**src/rtl/sc_pkg.sv**
```systemverilog
// Shared types and default sizing for the sequence counter slice.
package sc_pkg;

  typedef enum logic [1:0] {
    RUN    = 2'd0,
    HALTED = 2'd1,
    FAULT  = 2'd2
  } sc_state_t;

  localparam int unsigned SC_N     = 4;
  localparam int unsigned SC_MAX_T = 15;

endpackage : sc_pkg

```
**src/rtl/sc_wdog.sv**
```systemverilog
// Watchdog for the sequence counter: counts RUN cycles since the last sequence
// boundary and flags expiry on the edge where the count reaches WDOG.
module sc_wdog #(
  parameter int unsigned WDOG = 32
) (
  input  logic clk,
  input  logic rst_n,
  input  logic run_i,
  input  logic boundary_i,
  output logic expire_o
);

  localparam int unsigned W = $clog2(WDOG + 1);

  logic [W-1:0] cnt_q;

  assign expire_o = run_i && !boundary_i && (cnt_q == W'(WDOG - 1));

  always_ff @(posedge clk or negedge rst_n) begin
    if (!rst_n) begin
      cnt_q <= '0;
    end else if (run_i) begin
      if (boundary_i)        cnt_q <= '0;
      else if (!expire_o)    cnt_q <= cnt_q + W'(1);
    end
  end

endmodule : sc_wdog

```
**src/rtl/seq_counter.sv**
```systemverilog
// Sequence counter driving the timing decoder select lines, with halt-on-boundary
// and a saturating completed-sequence count. Optional watchdog: SC_WDOG_EN.
module seq_counter
  import sc_pkg::*;
#(
  parameter int unsigned N     = SC_N,
  parameter int unsigned MAX_T = SC_MAX_T,
  parameter int unsigned CW    = 8,
  parameter int unsigned WDOG  = 32
) (
  input  logic          clk,
  input  logic          rst_n,
  input  logic          sc_clr,
  input  logic          sc_ld,
  input  logic [N-1:0]  sc_ld_val,
  input  logic          sc_inc,
  input  logic          halt_req,
  input  logic          resume,
  output logic [N-1:0]  sc_out,
  output logic          sc_wrap,
  output logic [CW-1:0] seq_cnt,
  output logic          halted,
  output logic          wdog_fault
);

  localparam logic [N-1:0] MAX_V = N'(MAX_T);

  if (MAX_T < 1 || MAX_T > (2**N) - 1 || WDOG < 1) begin : g_bad_param
    $error("seq_counter: MAX_T or WDOG out of range");
  end

  sc_state_t     state_q;
  logic [N-1:0]  sc_q;
  logic          wrap_q;
  logic [CW-1:0] seq_cnt_q;
  logic          halted_q;

  logic          boundary_d;
  logic [N-1:0]  ld_val_d;
  logic [CW-1:0] seq_cnt_d;
  logic          expire_d;

  // A clear always ends a sequence; a wrap only counts if nothing outranks the increment.
  assign boundary_d = (state_q == RUN) &&
                      (sc_clr || (!sc_ld && sc_inc && (sc_q == MAX_V)));
  assign ld_val_d   = (sc_ld_val > MAX_V) ? MAX_V : sc_ld_val;
  assign seq_cnt_d  = (&seq_cnt_q) ? seq_cnt_q : seq_cnt_q + CW'(1);

`ifdef SC_WDOG_EN
  sc_wdog #(.WDOG(WDOG)) u_wdog (
    .clk        (clk),
    .rst_n      (rst_n),
    .run_i      (state_q == RUN),
    .boundary_i (boundary_d),
    .expire_o   (expire_d)
  );
  assign wdog_fault = (state_q == FAULT);
`else
  assign expire_d   = 1'b0;
  assign wdog_fault = 1'b0;
`endif

  // NOTE: all state here is written with <= so every branch sees pre-edge values.
  always_ff @(posedge clk or negedge rst_n) begin
    if (!rst_n) begin
      state_q   <= RUN;
      sc_q      <= '0;
      wrap_q    <= 1'b0;
      seq_cnt_q <= '0;
      halted_q  <= 1'b0;
    end else begin
      wrap_q <= 1'b0;
      unique case (state_q)
        RUN: begin
          if (expire_d) begin
            state_q <= FAULT;
            sc_q    <= '0;
          end else begin
            if (sc_clr)                         sc_q <= '0;
            else if (sc_ld)                     sc_q <= ld_val_d;
            else if (sc_inc && sc_q == MAX_V) begin
              sc_q   <= '0;
              wrap_q <= 1'b1;
            end
            else if (sc_inc)                    sc_q <= sc_q + N'(1);

            if (boundary_d) begin
              seq_cnt_q <= seq_cnt_d;
              if (halt_req) begin
                state_q  <= HALTED;
                halted_q <= 1'b1;
              end
            end
          end
        end
        HALTED: begin
          sc_q <= '0;
          if (resume && !halt_req) begin
            state_q  <= RUN;
            halted_q <= 1'b0;
          end
        end
        default: begin
          // FAULT is terminal until reset.
          sc_q     <= '0;
          halted_q <= 1'b0;
        end
      endcase
    end
  end

  assign sc_out  = sc_q;
  assign sc_wrap = wrap_q;
  assign seq_cnt = seq_cnt_q;
  assign halted  = halted_q;

endmodule : seq_counter

```
**config.mk**
```make
export PLATFORM = ihp-sg13g2
export DESIGN_NAME = seq_counter
export DESIGN_NICKNAME = d
export VERILOG_FILES = /design/src/rtl/sc_pkg.sv /design/src/rtl/sc_wdog.sv /design/src/rtl/seq_counter.sv
export SDC_FILE = /design/constraint.sdc
export NUM_CORES = 1
export LEC_CHECK = 0
export BUFFER_PORTS_ARGS = -buffer_cell sg13g2_buf_2
export CAP_MARGIN = 20
export CORE_AREA = 20 20 83 86
export DETAILED_ROUTE_END_ITERATION = 8
export DIE_AREA = 0 0 103 106
export PLACE_DENSITY_LB_ADDON = 0.12
export SLEW_MARGIN = 20
export SYNTH_ARGS = -nofsm -noshare
export SYNTH_HDL_FRONTEND = slang
export SYNTH_SLANG_ARGS = --single-unit
```
**constraint.sdc**
```tcl
create_clock -name clk -period 0.9 [get_ports clk]
set_input_delay 0.135 -clock clk [delete_from_list [all_inputs] [get_ports clk]]
set_output_delay 0.135 -clock clk [all_outputs]
set_load 0.05 [all_outputs]
```
==> summary.txt, run 1 <==
Logic synthesis
  • Share of the synthesized area in the top cell type: 0.514
  • FF+latch count, synth: 14
  • Net Count, Synth: 88
  • Distinct cells, synth: 27
  • Yosys warns: 1
  • Syn Inst Count: 77
  • Post-synthesis sequential area ratio: 0.514
  • Mapped Area: 1330 um2
  • Synth top area cells: dfrbpq_1 (51%), mux2_1 (6.8%), o21ai_1 (5.4%), xnor2_1 (4.4%), nand2_1 (3.8%)
  • Cell taking the most area after synthesis: dfrbpq_1
  • Synth Area per Inst: 17.3 um2

Floorplan
  • Chip Width: 103 um
  • Initial Utilization: 0.353
  • Tap cells: 0
  • Die height: 106 um
  • Ports: 26
  • Die area: 10900 um2
  • CORE AREA: 3770 um2
  • Num rows: 16

Finish
  • Final #Nets: 128
  • Fill count: 244
  • Antenna Cells: 0
  • Post-Layout Cell Count: 116
  • Share of cells above drive strength 1: 0.422
  • Layout Cell Area excl Fill: 1710 um2
  • Commonest non-fill, non-tap cell in the layout: buf_2
  • Leading cell types in the layout, fill and taps excluded: buf_2 (27), buf_1 (13), dfrbpq_2 (13)
  • P&R area growth vs syn: 27.9%

Power and ir drop
  • Max VDD drop: 3.03 mV
  • P_int: 1.32 mW
  • Lkg Pwr: 135 nW
  • Overall Power: 1.90 mW
  • Sequential share of power: 0.582
  • NetSw: 0.589 mW
  • Power Density: 1120 nW/um2
  • Clock share of power: 0.110
  • Switching share of total power: 0.309
  • Combinational share of power: 0.308

Drt
  • Via density: 5.40
  • Drt pass-1 iters: 4
  • Routed WL: 2.60 mm
  • Drt wl/cell: 22.4 um
  • Via count: 626
  • DRC: 0
  • Post-DRT Antenna Nets: 0
  • Initial drt markers: 31

Clock tree
  • Clock Latency Late Sink: 0.19 ns
  • Clock Path Buffers: 2
  • Clk sinks: 14
  • Hold Buf Count CTS: 0
  • CTS Buf Count: 3
  • Worst-path clk slew: 0.09 ns
  • Htree depth: 1
  • Root buffer cell: buf_2
  • CTS tree: built

STA
  • Pins over their fanout limit: 0
  • Tcrit/Tclk final: 1.04
  • Final min period: 0.938 ns
  • Final setup violation count: 5
  • Fin. Hold Viols: 0
  • Max Slew Vio Count: 0
  • Layout Skew: 0.0138 ns
  • Max frequency: 1.07 GHz
  • Measured slew at the worst slew-check pin: 0.171 ns
  • Worst setup margin: -0.0380 ns
  • Hold slack: 0.0938 ns
  • Unrepaired setup endpoints after global routing: yes
  • Slew HR: 0.932

Global route
  • Total GRT Usage: 0.0353
  • Initial antenna violation count: 0
  • First-pass GRT wire length: 4.09 mm
  • Grt ovf: 0
  • Largest net degree at the start of global routing: 9
  • Vias in the first global route: 661

Critical path
  • Crit end category: flip-flop
  • Setup CP Type: reg2reg
  • Max FO, Critical Path: 7
  • Worst Setup SP: sc_out[0]
  • Arrival @ worst endpoint: 1.00 ns
  • Required @ worst endpoint: 0.96 ns
  • Critical R2R Launch: sc_out[0]
  • Critical Path Source Type: flip-flop

Placement
  • DP Area: 1650 um2
  • Routability cong.: 0.496
  • Final HPWL DP: 2.08 mm
  • Port-buffer cells: 24
  • Placed insts: 111

Outcome
  • Status: complete, but fails checks
  • Failing checks: negative setup slack

Hold path
  • Hold WC Path Type: in2reg
  • Hold_sp: halt_req

Job
  • Number of max-cap violations: 0
-- critical path, cell delays in order (launching register included) --
cell      delay, ns
dfrbpq_2       0.20
and4_2         0.20
a21oi_2        0.13
nand3b_1       0.15
mux2_1         0.15
-- state kept, by name, summed over array words and instances (netlist names) --
| register | flops |
|---|---|
| seq_cnt | 8 |
| sc_out | 4 |
| halted | 1 |
| sc_wrap | 1 |
-- kinds of logic (layout without fill, tap and decap cells) --
kind of cell / count (synthesis) / count (layout) / synth area share
flip-flops: 14 / 14 / 0.514
AND/OR/NAND/NOR: 32 / 32 / 0.235
XOR/XNOR: 5 / 5 / 0.0544
other: 1 / 1 / 0.00544
AO/OA/AOI/OAI: 12 / 12 / 0.0857
buffers and inverters: 8 / 47 / 0.0367
multiplexers: 5 / 5 / 0.0680
-- routing by layer --
layer,wire [um],GRT usage
Metal2,1300,0.0818
Metal3,1280,0.0619
Metal4,23,0
Metal5,0,0
-- Yosys cell counts (all sizes together) --
| cell | instances |
|---|---|
| tielo | 1 |
| a21oi | 4 |
| mux2 | 5 |
| inv | 6 |
| xnor2 | 4 |
| nor4 | 1 |
| nand2 | 7 |
| buf | 2 |
| xor2 | 1 |
| nand4 | 2 |
| nand3b | 2 |
| nor2b | 2 |
| and2 | 2 |
| nand3 | 1 |
| nor2 | 7 |
| o21ai | 8 |
| nor3 | 2 |
| or2 | 1 |
| dfrbpq | 14 |
| and3 | 1 |
| nand2b | 3 |
| and4 | 1 |
-- path summary, 6_finish.rpt --
kind | to | depth (start not counted) | slack (ns)
setup / recovery | seq_cnt[6] | 4 | -0.04
hold / removal | halted | 3 | 0.09
setup reg to reg | seq_cnt[6] | 4 | -0.04
hold reg to reg | seq_cnt[1] | 1 | 0.31
max in group asynchronous | sc_out[1] | 2 | 0.49
min in group asynchronous | sc_out[3] | 1 | 0.20
-- area by class of cell --
| cell class | count | area, um2 | share of cell area |
|---|---|---|---|
| clock buffer | 4 | 34.5 | 0.0202 |
| inverter | 6 | 32.7 | 0.0191 |
| multi-input combinational | 54 | 602 | 0.353 |
| sequential | 14 | 709 | 0.416 |
| tie | 1 | 7.26 | 0.00426 |
| timing repair buffer | 37 | 319 | 0.187 |
-- repair_timing --
item	4_1_cts	5_1_grt
pin swaps	2	0
setup endpoints to repair	7	10
setup buffers	0	1
resized for setup	1	2
-- metrics by stage --
| stage | setup TNS, ns | utilization | setup slack (ns) |
|---|---|---|---|
| after floorplan | -0.620 | - | -0.121 |
| after global placement | -0.0251 | 0.438 | -0.0129 |
| after detailed placement | -0.171 | 0.438 | -0.0515 |
| after CTS | -0.184 | 0.448 | -0.0460 |
| after global routing | -0.405 | 0.452 | -0.0852 |
| final | -0.126 | 0.452 | -0.0380 |
-- power groups by stage --
stage	Sequential, mW	Clock [mW]	Combinational, mW
global route	1.12	0.242	0.638
detailed placement	1.13	0	0.589
floorplan	1.34	0	0.171
finish	1.11	0.209	0.586
global placement	1.12	0	0.584
CTS	1.11	0.220	0.590
Power figures use the tool's default switching activity.
==> run 2: changes to the inputs <==
RECOVER_POWER = 50   (was not set)
==> run 2 against run 1 <==
The run still ends with negative setup slack unresolved. Global-route usage stayed put. Sequential share of layout area is 0.18 points higher. Clock power about the same. Non-clock buffer count stayed put. Routed wire length fell by 0.92%. Critical endpoint unchanged.
==> summary.txt, run 2 (synthesized netlist as in run 1, its figures left out) <==
Drt
  • Post-DRT Antenna Nets: 0
  • Via count: 627
  • Initial drt markers: 22
  • Drt wl/cell: 22.2 um
  • Via density: 5.41
  • Routed WL: 2.58 mm
  • Drt pass-1 iters: 4
  • DRC: 0

Global route
  • Vias in the first global route: 661
  • First-pass GRT wire length: 4.09 mm
  • Initial antenna violation count: 0
  • Total GRT Usage: 0.0353
  • Grt ovf: 0
  • Largest net degree at the start of global routing: 9

Finish
  • Antenna Cells: 0
  • Multi-input logic area: 602 um2
  • Number of flip-flops in the largest register: 8
  • Leading cell types in the layout, fill and taps excluded: buf_2 (23), buf_1 (17), dfrbpq_2 (13)
  • P&R area growth vs syn: 27.3%
  • Register Area: 709 um2
  • Post-Layout Cell Count: 116
  • Fill count: 246
  • Final #Nets: 128
  • Util after Layout: 0.450
  • Share of cells above drive strength 1: 0.388
  • Commonest non-fill, non-tap cell in the layout: buf_2

STA
  • Measured slew at the worst slew-check pin: 0.226 ns
  • Unrepaired setup endpoints after global routing: yes
  • Hold slack: 0.0940 ns
  • Max frequency: 1.07 GHz
  • Tcrit/Tclk final: 1.04
  • Final setup violation count: 5
  • Fin. Hold Viols: 0
  • Final min period: 0.933 ns
  • Max Slew Vio Count: 0
  • Slew HR: 0.910
  • Layout Skew: 0.0139 ns
  • Worst setup margin: -0.0334 ns
  • Pins over their fanout limit: 0

Critical path
  • Slowest cell on crit path: dfrbpq_2
  • Critical Path Source Type: flip-flop
  • WP buf/inv: 0
  • Critical-path cell list: and4_2 > a21oi_2 > nand3b_1 > mux2_1
  • CP peak stage delay: 0.20 ns
  • Required @ worst endpoint: 0.96 ns
  • Delay-heaviest family, CP: simple AND/OR/NAND/NOR gates
  • Setup CP Type: reg2reg
  • Crit end category: flip-flop
  • Max FO, Critical Path: 7
  • Arrival @ worst endpoint: 1.00 ns

Floorplan
  • Die height: 106 um
  • Die area: 10900 um2
  • Chip Width: 103 um
  • Ports: 26
  • CORE AREA: 3770 um2
  • Num rows: 16
  • Initial Utilization: 0.353
  • Tap cells: 0

Placement
  • Placed insts: 111
  • Final HPWL DP: 2.08 mm
  • Port-buffer cells: 24
  • Dpl ws: -0.0515 ns
  • Routability cong.: 0.496

Outcome
  • Status: complete, but fails checks
  • Failing checks: negative setup slack

Clock tree
  • Worst-path clk slew: 0.09 ns
  • Htree depth: 1
  • Clock Latency Late Sink: 0.19 ns
  • CTS Buf Count: 3
  • CTS tree: built
  • Clk sinks: 14
  • Root buffer cell: buf_2
  • Hold Buf Count CTS: 0
  • Clock Path Buffers: 2

Hold path
  • Hold WC Path Type: in2reg

Power and ir drop
  • Max VDD drop: 3.03 mV
  • Power Density: 1120 nW/um2
  • Lkg Pwr: 135 nW

Job
  • Number of max-cap violations: 0
==> run 2: path summary, 6_finish.rpt <==
path	from	cells after the start	endpoint	slack (ns)
max in group asynchronous	rst_n	2	sc_out[1]	0.32
min in group asynchronous	rst_n	1	sc_out[3]	0.30
worst min-delay path	halt_req	3	halted	0.09
worst min register to register	seq_cnt[1]	1	seq_cnt[1]	0.31
worst max register to register	sc_out[0]	4	seq_cnt[6]	-0.03
worst max-delay path	sc_out[0]	4	seq_cnt[6]	-0.03
==> run 2: layer usage <==
metal	vias to the layer above	global-route usage	wire, um	part of all wire
Metal3	4	0.0619	1280	0.50
Metal2	279	0.0818	1280	0.49
Metal1	344	-	-	-
Metal5	-	0	0	0
Metal4	0	0	23	0.0089
==> run 2: area by class of cell <==
| type | instances | area share |
|---|---|---|
| flip-flops and latches | 14 | 0.418 |
| multi-input cells | 54 | 0.355 |
| repair buffers | 37 | 0.184 |
| clock buffers | 4 | 0.0203 |
| inverters | 6 | 0.0192 |
| tie cells | 1 | 0.00427 |
==> run 2: metrics by stage <==
stage	total power, mW	setup TNS, ns	cell area (um2)
3_3_place_gp	1.71	-0.0251	1650
2_1_floorplan	1.51	-0.620	1360
5_1_grt	2.00	-0.405	1700
6_report	1.90	-0.0998	1700
3_5_place_dp	1.71	-0.171	1650
4_1_cts	1.92	-0.184	1690
==> run 2: tightest hold or removal path: stages <==
cell,delay (ns)
buf_2,0.06
a21oi_1,0.04
nor2_1,0.03
==> run 2: power breakdown <==
group,total (mW),internal (mW),switching (mW)
clock network,0.209,0.0796,0.129
logic,0.585,0.208,0.377
registers,1.11,1.03,0.0814
total,1.90,1.31,0.588
==> run 2: what timing repair did <==
item | 4_1_cts | 5_1_grt
setup buffers | 0 | 1
endpoints found under the setup margin | 7 | 10
cloned | 0 | 0
gates resized for setup | 1 | 2
pin swaps | 2 | 0
